--- src/rtl/fdiv_arbiter_pkg.sv ---
// fdiv_arbiter_pkg: state encodings and port ids shared by the arbiter files
package fdiv_arbiter_pkg;
    typedef enum logic [1:0] {
        IDLE  = 2'd0,
        ISSUE = 2'd1,
        BUSY  = 2'd2,
        RESP  = 2'd3
    } state_t;
    localparam logic PORT0 = 1'b0;
    localparam logic PORT1 = 1'b1;
endpackage

--- src/rtl/fdiv_arbiter_if.sv ---
// fdiv_arbiter_if: requester and shared-fdiv signals of the arbiter
interface fdiv_arbiter_if #(parameter int DATA_W = 32);
    logic              order0, order1;
    logic              accepted0, accepted1;
    logic              done0, done1;
    logic [DATA_W-1:0] rs1_0, rs2_0, rs1_1, rs2_1;
    logic [DATA_W-1:0] rd0, rd1;
    logic              u_order, u_accepted, u_done;
    logic [DATA_W-1:0] u_rs1, u_rs2, u_rd;
    // environment side: requesters plus the fdiv unit
    modport master (
        output order0, order1, rs1_0, rs2_0, rs1_1, rs2_1, u_accepted, u_done, u_rd,
        input  accepted0, accepted1, done0, done1, rd0, rd1, u_order, u_rs1, u_rs2
    );
    // arbiter side
    modport slave (
        input  order0, order1, rs1_0, rs2_0, rs1_1, rs2_1, u_accepted, u_done, u_rd,
        output accepted0, accepted1, done0, done1, rd0, rd1, u_order, u_rs1, u_rs2
    );
endinterface

--- src/rtl/fdiv_arbiter_rr_pick2.sv ---
// rr_pick2: two-way round-robin pick; on a tie the port that was not granted last wins
module rr_pick2 (
    input  logic [1:0] req,
    input  logic       last,
    output logic [1:0] grant,
    output logic       gid
);
    assign grant = (req == 2'b11) ? (last ? 2'b01 : 2'b10) : req;
    assign gid   = grant[1];
endmodule

--- src/rtl/fdiv_arbiter.sv ---
// fdiv_arbiter: shares one fdiv unit between two requesters, one operation in flight
module fdiv_arbiter
    import fdiv_arbiter_pkg::*;
#(
    parameter int DATA_W = 32
) (
    input logic          clk,
    input logic          rstn,
    fdiv_arbiter_if.slave bus
);
    state_t            r_state, w_next;
    logic              r_gid, r_last;
    logic [DATA_W-1:0] r_rs1, r_rs2, r_rd0, r_rd1;
    logic [1:0]        w_req, w_grant, w_accept, w_done;
    logic              w_gid, w_u_order, w_cap, w_take;

    assign w_req = {bus.order1, bus.order0};

    rr_pick2 u_pick (
        .req   (w_req),
        .last  (r_last),
        .grant (w_grant),
        .gid   (w_gid)
    );

    // state register
    always_ff @(posedge clk or negedge rstn) begin
        if (!rstn) r_state <= IDLE;
        else       r_state <= w_next;
    end

    // next-state logic
    always_comb begin
        w_next = r_state;
        case (r_state)
            IDLE:    if (|w_req) w_next = ISSUE;
            ISSUE:   if (bus.u_accepted) w_next = bus.u_done ? RESP : BUSY;
            BUSY:    if (bus.u_done) w_next = RESP;
            RESP:    w_next = IDLE;
            default: w_next = IDLE;
        endcase
    end

    // outputs decoded from state; accept is gated by reset so it reads 0 while rstn is low
    always_comb begin
        w_take    = (r_state == IDLE) && rstn && (|w_req);
        w_accept  = w_take ? w_grant : 2'b00;
        w_u_order = (r_state == ISSUE);
        w_done    = (r_state == RESP) ? ((r_gid == PORT1) ? 2'b10 : 2'b01) : 2'b00;
        w_cap     = ((r_state == ISSUE) && bus.u_accepted && bus.u_done) ||
                    ((r_state == BUSY) && bus.u_done);
    end

    // operand latch on accept, result capture into the owning port's register
    always_ff @(posedge clk or negedge rstn) begin
        if (!rstn) begin
            r_gid  <= PORT0;
            r_last <= PORT1;
            r_rs1  <= '0;
            r_rs2  <= '0;
            r_rd0  <= '0;
            r_rd1  <= '0;
        end else begin
            if (w_take) begin
                r_gid  <= w_gid;
                r_last <= w_gid;
                r_rs1  <= (w_gid == PORT1) ? bus.rs1_1 : bus.rs1_0;
                r_rs2  <= (w_gid == PORT1) ? bus.rs2_1 : bus.rs2_0;
            end
            if (w_cap && r_gid == PORT0) r_rd0 <= bus.u_rd;
            if (w_cap && r_gid == PORT1) r_rd1 <= bus.u_rd;
        end
    end

    assign bus.accepted0 = w_accept[0];
    assign bus.accepted1 = w_accept[1];
    assign bus.done0     = w_done[0];
    assign bus.done1     = w_done[1];
    assign bus.u_order   = w_u_order;
    assign bus.u_rs1     = r_rs1;
    assign bus.u_rs2     = r_rs2;
    assign bus.rd0       = r_rd0;
    assign bus.rd1       = r_rd1;
endmodule

--- src/flat_wrapper.sv ---
// flat-port wrapper written by rule: the top's interface ports become plain ports
module fdiv_arbiter_flat import fdiv_arbiter_pkg::*;
#(
    parameter int DATA_W = 32
)
  (clk, rstn, bus_order0, bus_order1, bus_rs1_0, bus_rs2_0, bus_rs1_1, bus_rs2_1, bus_u_accepted, bus_u_done, bus_u_rd, bus_accepted0, bus_accepted1, bus_done0, bus_done1, bus_rd0, bus_rd1, bus_u_order, bus_u_rs1, bus_u_rs2);
  fdiv_arbiter_if #(.DATA_W(DATA_W)) bus_i ();
  input logic clk;
  input logic rstn;
  input wire logic [$bits(bus_i.order0)-1:0] bus_order0;
  input wire logic [$bits(bus_i.order1)-1:0] bus_order1;
  input wire logic [$bits(bus_i.rs1_0)-1:0] bus_rs1_0;
  input wire logic [$bits(bus_i.rs2_0)-1:0] bus_rs2_0;
  input wire logic [$bits(bus_i.rs1_1)-1:0] bus_rs1_1;
  input wire logic [$bits(bus_i.rs2_1)-1:0] bus_rs2_1;
  input wire logic [$bits(bus_i.u_accepted)-1:0] bus_u_accepted;
  input wire logic [$bits(bus_i.u_done)-1:0] bus_u_done;
  input wire logic [$bits(bus_i.u_rd)-1:0] bus_u_rd;
  output wire logic [$bits(bus_i.accepted0)-1:0] bus_accepted0;
  output wire logic [$bits(bus_i.accepted1)-1:0] bus_accepted1;
  output wire logic [$bits(bus_i.done0)-1:0] bus_done0;
  output wire logic [$bits(bus_i.done1)-1:0] bus_done1;
  output wire logic [$bits(bus_i.rd0)-1:0] bus_rd0;
  output wire logic [$bits(bus_i.rd1)-1:0] bus_rd1;
  output wire logic [$bits(bus_i.u_order)-1:0] bus_u_order;
  output wire logic [$bits(bus_i.u_rs1)-1:0] bus_u_rs1;
  output wire logic [$bits(bus_i.u_rs2)-1:0] bus_u_rs2;
  assign bus_i.order0 = bus_order0;
  assign bus_i.order1 = bus_order1;
  assign bus_i.rs1_0 = bus_rs1_0;
  assign bus_i.rs2_0 = bus_rs2_0;
  assign bus_i.rs1_1 = bus_rs1_1;
  assign bus_i.rs2_1 = bus_rs2_1;
  assign bus_i.u_accepted = bus_u_accepted;
  assign bus_i.u_done = bus_u_done;
  assign bus_i.u_rd = bus_u_rd;
  assign bus_accepted0 = bus_i.accepted0;
  assign bus_accepted1 = bus_i.accepted1;
  assign bus_done0 = bus_i.done0;
  assign bus_done1 = bus_i.done1;
  assign bus_rd0 = bus_i.rd0;
  assign bus_rd1 = bus_i.rd1;
  assign bus_u_order = bus_i.u_order;
  assign bus_u_rs1 = bus_i.u_rs1;
  assign bus_u_rs2 = bus_i.u_rs2;
  fdiv_arbiter #(.DATA_W(DATA_W)) u_core (.clk(clk), .rstn(rstn), .bus(bus_i));
endmodule
--- config.mk ---
export PLATFORM = ihp-sg13g2
export DESIGN_NAME = fdiv_arbiter_flat
export DESIGN_NICKNAME = d
export VERILOG_FILES = /design/src/rtl/fdiv_arbiter_pkg.sv /design/src/rtl/fdiv_arbiter_if.sv /design/src/rtl/fdiv_arbiter_rr_pick2.sv /design/src/rtl/fdiv_arbiter.sv /design/src/flat_wrapper.sv
export SDC_FILE = /design/constraint.sdc
export NUM_CORES = 1
export LEC_CHECK = 0
export ABC_AREA = 1
export ABC_CLOCK_PERIOD_IN_PS = 1200
export BUFFER_PORTS_ARGS = -buffer_cell sg13g2_buf_1
export CELL_PAD_IN_SITES_DETAIL_PLACEMENT = 1
export CELL_PAD_IN_SITES_GLOBAL_PLACEMENT = 1
export CORE_AREA = 18 18 198 201
export CTS_CLUSTER_DIAMETER = 30
export DETAILED_ROUTE_END_ITERATION = 6
export DIE_AREA = 0 0 216 219
export MAX_ROUTING_LAYER = Metal4
export PLACE_DENSITY_LB_ADDON = 0.1
export SLEW_MARGIN = 20
export SYNTH_ARGS = -nofsm -noshare
export SYNTH_HDL_FRONTEND = slang
export SYNTH_SLANG_ARGS = --single-unit
--- constraint.sdc ---
create_clock -name clk -period 1.2 [get_ports clk]
set_input_delay 0.18 -clock clk [delete_from_list [all_inputs] [get_ports clk]]
set_output_delay 0.18 -clock clk [all_outputs]
set_load 0.02 [all_outputs]
==> results of run 1 <==
## through the flow
stage                     hold slack, ns  power [uW]   util  cells
final                             0.0430       20900  0.517   1205
after global routing              0.0109       22000  0.517   1205
after CTS                         0.0291       21000  0.515   1208
after detailed placement           0.278       15100  0.446   1104
after global placement             0.274       15100  0.446   1104
after floorplan                    0.277       13000      -    742
## area by class of cell
cell class                 count  share of cell area
timing repair buffer         469               0.243
clock buffer                  49              0.0893
clock inverter                 4             0.00129
sequential                   132               0.384
inverter                      11             0.00484
multi-input combinational    540               0.278
## layer usage
metal | track usage | routed length (um) | vias up
Metal3 | 0.154 | 15300 | 53
Metal2 | 0.246 | 18800 | 2956
Metal1 | - | - | 3446
Metal4 | 0 | 270 | 0
Metal5 | - | 0 | -
## logic make-up after synthesis
kind of cell           count (synthesis)  synth area share
AND/OR/NAND/NOR                      534             0.380
XOR/XNOR                               1           0.00120
AO/OA/AOI/OAI                          5           0.00374
buffers and inverters                 70            0.0816
flip-flops                           132             0.534
## state kept, by name, indices dropped and copies added (netlist names)
| name | count |
|---|---|
| u_core.bus.u_rs2 | 32 |
| u_core.bus.u_rs1 | 32 |
| u_core.r_state | 2 |
| u_core.r_gid | 1 |
| u_core.bus.rd0 | 32 |
| u_core.r_last | 1 |
| u_core.bus.rd1 | 32 |
## worst register-to-register path, stage by stage, from the launching register on
cell	delay (ns)
dfrbpq_2	0.20
buf_1	0.15
xor2_1	0.16
nand3_1	0.11
buf_2	0.14
buf_1	0.14
nand2_1	0.07
nand2_1	0.04
## repair_timing
item / 4_1_cts / 5_1_grt
hold buffers: 32 / 0
setup buffers: 19 / 6
resized for setup: 20 / 18
pin swaps: 2 / 4
endpoints found under the setup margin: 4 / 78
hold endpoints to repair: 54 / 0
## layout by cell type (no fill, tap or decap), drive strengths merged
| cell type | count |
|---|---|
| dlygate4sd3 | 32 |
| dfrbpq | 132 |
| nand3 | 131 |
| nor2 | 5 |
| inv | 15 |
| xor2 | 1 |
| nand2b | 65 |
| nor2b | 1 |
| nor3 | 3 |
| a21oi | 1 |
| nand3b | 64 |
| buf | 486 |
| o21ai | 4 |
| nand2 | 265 |
## path summary, 6_finish.rpt
path | startpoint | end | slack, ns | cells past startpoint
max | u_core.r_last | bus_accepted1 | -0.06 | 7
min | bus_u_accepted | u_core.r_state[0] | 0.04 | 4
max reg2reg | u_core.r_state[1] | u_core.bus.rd0[11] | 0.07 | 7
min reg2reg | u_core.bus.rd1[21] | u_core.bus.rd1[21] | 0.28 | 2
max in group asynchronous | rstn | u_core.bus.rd0[22] | 0.53 | 5
min in group asynchronous | rstn | u_core.bus.rd1[2] | 0.23 | 3
## power by group through the flow
| stage | clock, uW | sequential [uW] | combinational (uW) |
|---|---|---|---|
| after floorplan | 0 | 10400 | 2550 |
| after global placement | 0 | 9580 | 5480 |
| after detailed placement | 0 | 9570 | 5570 |
| after CTS | 5640 | 9550 | 5790 |
| after global routing | 5860 | 9700 | 6460 |
| final | 5580 | 9530 | 5810 |
==> flow_summary.yaml, run 1 <==
logic_synthesis:
  synth-seq-cells: 132
  yosysWarnings: 1
  yosysTopAreaCell: "dfrbpq_1"
  synth.distinct_cells: 22
  syn_area_um2: 12100
  ys_seq_area_frac: 0.534
  synthCells: 742
  yosysMostFrequentCell: "nand2_1"
  synth_top_cell_area_share: 0.534
  synthTopCellsByArea: "dfrbpq_1 53%, nand2_1 16%, nand3_1 9.8%"
  yosys_most_used_dff: "dfrbpq_1"
  syn_nets: 908
  syn_avg_cell_area_um2: 16.3
  ys_top_cells_by_count: "264 x nand2_1, 132 x dfrbpq_1, 131 x nand3_1"
floorplanning:
  start_util: 0.372
  die_h_um: 219
  io-pin-count: 299
  die_w_um: 216
  die-area_um2: 47300
  core_um2: 32600
  nWellTaps: 0
  rows: 48
timing:
  relSlewSlack: 0.891
  setup_ws_ns: -0.0581
  rsz0062_at_grt: "yes"
  min_period_over_period: 1.05
  clock_skew_ns: 0.0138
  hold_viol_final: 0
  drv_fanout: 1
  drv_slew: 0
  max_freq_mhz: 795
  worstMarginPinSlew_ns: 0.272
  min_period_ns: 1.26
  fin_tns_setup_ns: -0.0849
  setup_violations: 2
clock_tree:
  h-tree-depth: 5
  cts.sinks: 132
  clkTransAtPathRegs_ns: 0.02
  cts_buffers: 49
  cts_root_buf: "buf_8"
  clk-insertion-delay-late_ns: 0.37
  tritoncts: "built"
  clockBufferDepth: 3
grt:
  grt_pass1_wl_um: 52300
  antenna_found_initial: 0
  grt_max_degree: 17
  grt_pass1_vias: 7289
  gr-total-overflow: 0
  grt_use_total: 0.135
final_layout:
  drive_above_1_share: 0.0996
  fillers: 2271
  regArea_um2: 6470
  multiInputGateArea_um2: 4680
  area_growth_pct: 39.1
  design_area_um2: 16900
  fin_nets: 1369
  n_antenna_cell: 0
routing:
  drt-initial-drc-count: 299
  wl_um: 34400
  post-route-drc-count: 0
  viasPerCell: 5.36
  ant_nets: 0
  vias: 6455
  wire_per_inst_um: 28.6
  drtPass1Iterations: 4
critical_path:
  cp_top_family: "buffers and inverters"
  cp.arrival_ns: 1.08
  path_cells: "inv_1, nand2_2, nand2_1, buf_4, nand2b_1, inv_2, buf_8"
  crit_path_end_kind: "output pin"
  slowest_stage: "dfrbpq_1"
  cp.required_ns: 1.02
  critical_path_buf_inv_count: 4
  critPathKind: "flop to output pin"
  cp-start-kind: "flop"
  path_max_fanout: 8
  slowest_delay_ns: 0.16
run_status:
  violations: "max-fanout violations, negative setup slack"
  outcome: "complete, but fails checks"
place:
  place_area_um2: 14500
  dp_slack_ns: 0.0260
  port_buffers: 298
  detailed_place_hpwl_um: 27700
  gp_congestion: 0.747
job:
  maxCapViolations: 0
worst_hold_path:
  hold_path.class: "input port to flop"
power_and_ir_drop:
  switching_share: 0.287
  leakagePower_uw: 0.989
  p_per_area_nw_per_um2: 1240
  intPower_uw: 14900
  p_sw_uw: 6000
  ir_drop_v: 0.0173
  pwr-share-comb: 0.278
  power_frac_seq: 0.456
  p_clk_frac: 0.267
Power figures use the tool's default switching activity.
==> run 2: changes to the inputs <==
Settings changed: ABC_CLOCK_PERIOD_IN_PS 1200 to 1250, CORE_AREA 18 18 198 201 to 18 18 206 209, DIE_AREA 0 0 216 219 to 0 0 224 227.
Clock period 1.2 ns to 1.25 ns, I/O delays scaled along.
==> run 2 against run 1 <==
Against the previous run: the flow finishes with violations (max-fanout violations); critical endpoint unchanged; worst hold slack worse by 0.0062 ns; wire length is 0.12% lower; sequential power is 4.4% lower.
==> flow_summary.yaml, run 2 (synthesis gave the netlist of run 1 again) <==
run_status:
  outcome: "complete, but fails checks"
  violations: "max-fanout violations"
worst_hold_path:
  min_to: "u_core.bus.rd0[31]"
  hold_path.class: "input port to flop"
  hold_depth: 3
  hold_start: "bus_u_rd[31]"
final_layout:
  final_common_cell: "buf_1"
  final_cell_mix: "379 x buf_1, 261 x nand2_1, 131 x nand3_1, 129 x dfrbpq_1"
  utilization: 0.472
  n_antenna_cell: 0
  fin_nets: 1367
  drive_above_1_share: 0.103
  area_growth_pct: 38.2
critical_path:
  cp.arrival_ns: 1.03
  path_cells: "inv_4, nand2_2, nor3_2, nand2b_2, inv_4, buf_8"
  cp_top_family: "simple AND/OR/NAND/NOR gates"
  worstReg2RegStart: "u_core.r_state[0]"
  cp.required_ns: 1.06
  slowest_delay_ns: 0.20
  r2r_slack_ns: 0.06
  critPathKind: "flop to output pin"
  reg2reg_depth: 12
  crit_path_end_kind: "output pin"
  rr_endpoint: "u_core.r_gid"
  critical_path_buf_inv_count: 3
  path_max_fanout: 4
  cp-start-kind: "flop"
  slowest_stage: "dfrbpq_2"
  path_common_cell: "inv_4"
timing:
  rsz0062_at_grt: "yes"
  worstMarginPinSlew_ns: 0.242
  setup_violations: 0
  min_period_ns: 1.22
  clock_skew_ns: 0.00629
  drv_slew: 0
  drv_fanout: 1
  max_freq_mhz: 822
  relSlewSlack: 0.904
  hold_viol_final: 0
  min_period_over_period: 0.973
clock_tree:
  clockBufferDepth: 3
  tritoncts: "built"
  h-tree-depth: 5
  cts.sinks: 132
  clkTransAtPathRegs_ns: 0.02
  clk-insertion-delay-late_ns: 0.37
  cts_buffers: 49
  cts_root_buf: "buf_8"
grt:
  grt_pass1_wl_um: 52200
  grt_max_degree: 17
  grt_pass1_vias: 7255
  antenna_found_initial: 0
  grt_use_total: 0.126
  gr-total-overflow: 0
power_and_ir_drop:
  p_per_area_nw_per_um2: 1190
  leakagePower_uw: 1.17
  fin_total_pwr_uw: 20000
  ir_drop_v: 0.0426
routing:
  drtPass1Iterations: 4
  viasPerCell: 5.25
  ant_nets: 0
  vias: 6318
  drt-initial-drc-count: 292
  post-route-drc-count: 0
  wire_per_inst_um: 28.6
  wl_um: 34400
floorplanning:
  start_util: 0.342
  die-area_um2: 50800
  io-pin-count: 299
  die_h_um: 227
  nWellTaps: 0
  die_w_um: 224
  core_um2: 35500
  rows: 50
job:
  maxCapViolations: 0
place:
  port_buffers: 298
  detailed_place_hpwl_um: 28200
  gp_congestion: 0.728
## run 2: cell types whose count changed in the layout (fill, tap and decap cells not counted), moves of 2 or more
cell,before,now
buf_2,28,36
buf_8,50,44
buf_1,382,379
buf_4,10,12
dlygate4sd3_1,32,29
## run 2: final cells by class
class	count	area [um^2]
Inverter	11	81.6
Clock buffer	49	1500
Multi-Input combinational cell	540	4680
Fill cell	2540	18700
Sequential cell	132	6470
Clock inverter	4	21.8
Timing Repair Buffer	467	3980
## run 2: worst reg2reg max path, stage by stage (launching register included)
cell	delay, ns
dfrbpq_2	0.20
inv_4	0.03
nand2_2	0.05
nor3_2	0.16
nand2b_2	0.11
buf_1	0.09
buf_1	0.06
buf_1	0.06
buf_1	0.07
buf_1	0.06
buf_2	0.07
buf_2	0.07
o21ai_1	0.03
## run 2: worst max-delay path by stage
stage               depth (start not counted)         startpoint              endpoint  slack, ns
global route                                6  u_core.r_state[1]         bus_accepted1      -0.06
global placement                            7         bus_order0  u_core.bus.u_rs1[13]       0.05
detailed placement                         10  u_core.r_state[1]    u_core.bus.rd1[10]      -0.16
CTS                                         6  u_core.r_state[1]         bus_accepted1      -0.07
finish                                      6  u_core.r_state[0]         bus_accepted1       0.03
floorplan                                   8  u_core.r_state[1]         bus_accepted1       0.31
## run 2: repair_timing
action | CTS | global route
gates resized for setup | 20 | 22
setup endpoints to repair | 12 | 99
setup buffers | 17 | 9
hold buffers | 29 | 0
hold endpoints to repair | 48 | 0
pin swaps | 2 | 5
## run 2: power breakdown
group          internal [uW]  switching (uW)  total, uW
logic                   2030            3470       5500
clock network           3800            1550       5350
registers               8440             673       9110
## run 2: per-layer routing
| metal | GRT usage | routed length (um) | share of wire |
|---|---|---|---|
| Metal3 | 0.144 | 15400 | 0.45 |
| Metal4 | 0.000609 | 616 | 0.018 |
| Metal5 | - | 0 | 0 |
| Metal2 | 0.228 | 18300 | 0.53 |
## run 2: per-stage QoR
stage / setup TNS, ns / setup slack, ns / instances / instance area [um^2] / hold slack, ns
finish: 0 / 0.0339 / 1203 / 16700 / 0.0368
global route: -0.135 / -0.0620 / 1203 / 16700 / 0.0302
CTS: -0.423 / -0.0656 / 1199 / 16600 / 0.000383
detailed placement: -1.13 / -0.157 / 1100 / 14400 / 0.277
global placement: 0 / 0.0453 / 1098 / 14400 / 0.275
floorplan: 0 / 0.310 / 742 / 12100 / 0.280
==> run 3: changes to the inputs <==
Settings changed: ABC_AREA 1 to 0, CORE_AREA 18 18 206 209 to 18 18 195 198, DIE_AREA 0 0 224 227 to 0 0 213 216.
==> run 3 against run 2 <==
Against the previous run: the run ends with max-fanout violations, negative setup slack unresolved; setup slack got worse by 0.15 ns; synthesized cell count fell by 50%; cell area fell by 9.3%; critical path type unchanged; largest cell class unchanged; largest power group unchanged.
==> flow_summary.yaml, run 3 <==
run_status:
  outcome: "complete, but fails checks"
  violations: "max-fanout violations, negative setup slack"
critical_path:
  worstReg2RegStart: "u_core.r_state[1]"
  path_max_fanout: 2
  crit_path_end_kind: "output pin"
  critPathKind: "flop to output pin"
  cp.required_ns: 1.06
  cp-startpoint: "u_core.r_state[1]"
  cp.arrival_ns: 1.18
  cp-start-kind: "flop"
job:
  maxCapViolations: 0
logic_synthesis:
  syn_avg_cell_area_um2: 28.8
  synth-seq-cells: 132
  yosys_most_used_dff: "dfrbpq_1"
  ys_top_cells_by_count: "190 x mux2_1, 132 x dfrbpq_1, 8 x buf_2"
  synth_top_cell_area_share: 0.599
  synthTopCellsByArea: "dfrbpq_1 60%, mux2_1 32%, buf_16 2.9%"
  synth.distinct_cells: 21
  yosysWarnings: 1
  yosysMostFrequentCell: "mux2_1"
  syn_nets: 540
  ys_seq_area_frac: 0.599
  syn_area_um2: 10800
  synthCells: 374
  yosysTopAreaCell: "dfrbpq_1"
final_layout:
  multiInputGateArea_um2: 3720
  stdcell_count: 805
  area_growth_pct: 40.8
  final_common_cell: "buf_1"
  n_antenna_cell: 0
  design_area_um2: 15200
  final_cell_mix: "349 x buf_1, 190 x mux2_1, 130 x dfrbpq_1, 49 x buf_8, 22 x buf_2"
  utilization: 0.484
  fillers: 1991
  fin_nets: 969
  drive_above_1_share: 0.130
  regArea_um2: 6470
place:
  gp_congestion: 0.754
  place_area_um2: 13100
  detailed_place_hpwl_um: 22700
  place_inst: 712
  port_buffers: 298
grt:
  grt_pass1_vias: 5280
  gr-total-overflow: 0
  antenna_found_initial: 0
  grt_pass1_wl_um: 41000
  grt_use_total: 0.111
  grt_max_degree: 17
floorplanning:
  rows: 47
  nWellTaps: 0
  die_w_um: 213
  start_util: 0.344
  die-area_um2: 46000
  core_um2: 31400
  io-pin-count: 299
  die_h_um: 216
routing:
  wl_um: 27700
  ant_nets: 0
  post-route-drc-count: 0
  viasPerCell: 5.45
  wire_per_inst_um: 34.4
  drt-initial-drc-count: 117
  drtPass1Iterations: 4
  vias: 4387
clock_tree:
  tritoncts: "built"
  clkTransAtPathRegs_ns: 0.02
  clk-insertion-delay-late_ns: 0.37
  clockBufferDepth: 3
  h-tree-depth: 5
  cts.sinks: 132
  cts_root_buf: "buf_8"
  cts_buffers: 49
timing:
  clock_skew_ns: 0.00731
  worstMarginPinSlew_ns: 0.264
  min_period_over_period: 1.09
  max_freq_mhz: 731
  relSlewSlack: 0.895
  min_period_ns: 1.37
  hold_viol_final: 0
  fin_tns_setup_ns: -0.249
  drv_fanout: 1
  drv_slew: 0
  setup_ws_ns: -0.117
  holdWs_ns: 0.0295
  rsz0062_at_grt: "yes"
  setup_violations: 4
power_and_ir_drop:
  ir_drop_v: 0.0227
  switching_share: 0.251
  pwr-share-comb: 0.275
  p_clk_frac: 0.263
  p_sw_uw: 5080
  intPower_uw: 15100
  power_frac_seq: 0.461
  p_per_area_nw_per_um2: 1330
  leakagePower_uw: 1.07
worst_hold_path:
  hold_start: "bus_u_rd[14]"
  hold_path.class: "input port to flop"
## run 3: layer usage
metal   global-route usage  wire [um]  vias up
Metal1                   -          -     2319
Metal2               0.189      14200     2042
Metal3               0.138      13300       26
Metal4                   0        176        0
Metal5                   -          0        -
## run 3: area by class of cell
cell class | instances | share of cell area
sequential | 132 | 0.426
multi-input combinational | 214 | 0.245
timing repair buffer | 404 | 0.228
clock buffer | 49 | 0.0990
clock inverter | 4 | 0.00143
inverter | 2 | 0.000717
## run 3: worst paths after layout
path / to / cells past startpoint / slack, ns
min: u_core.bus.rd1[14] / 2 / 0.03
min reg2reg: u_core.r_last / 1 / 0.31
max in group asynchronous: u_core.bus.u_rs1[24] / 5 / 0.48
min in group asynchronous: u_core.bus.rd0[24] / 2 / 0.17
max reg2reg: u_core.r_state[0] / 15 / -0.03
max: bus_accepted1 / 7 / -0.12
## run 3: critical path, cell delays in order (launching register included)
cell      delay (ns)
dfrbpq_2        0.19
nor2_2          0.06
buf_2           0.08
nand3b_1        0.11
buf_2           0.12
buf_8           0.08
nor2_2          0.08
buf_8           0.10
## run 3: power groups by stage
| stage | Combinational [uW] | Clock, uW | Sequential [uW] |
|---|---|---|---|
| finish | 5570 | 5330 | 9330 |
| global route | 5990 | 5620 | 9520 |
| CTS | 5630 | 5410 | 9370 |
| detailed placement | 5390 | 0 | 9390 |
| global placement | 5320 | 0 | 9380 |
| floorplan | 2380 | 0 | 10400 |
## run 3: kinds of logic after synthesis
kind of cell / synth area share
compound gates: 0.00706
buf+inv: 0.0570
mux: 0.323
flops: 0.599
simple gates: 0.0131
## run 3: timing repair
| action | CTS | global route |
|---|---|---|
| pin swaps | 3 | 2 |
| setup buffers | 34 | 8 |
| endpoints found under the hold margin | 10 | 1 |
| hold buffers | 8 | 1 |
| endpoints found under the setup margin | 2 | 92 |
| gates resized for setup | 16 | 11 |
## run 3: through the flow
step | total power (uW) | setup slack [ns]
final | 20200 | -0.117
after global placement | 14700 | 0.0376
after global routing | 21100 | -0.210
after floorplan | 12800 | 0.198
after CTS | 20400 | -0.0488
after detailed placement | 14800 | 0.00726
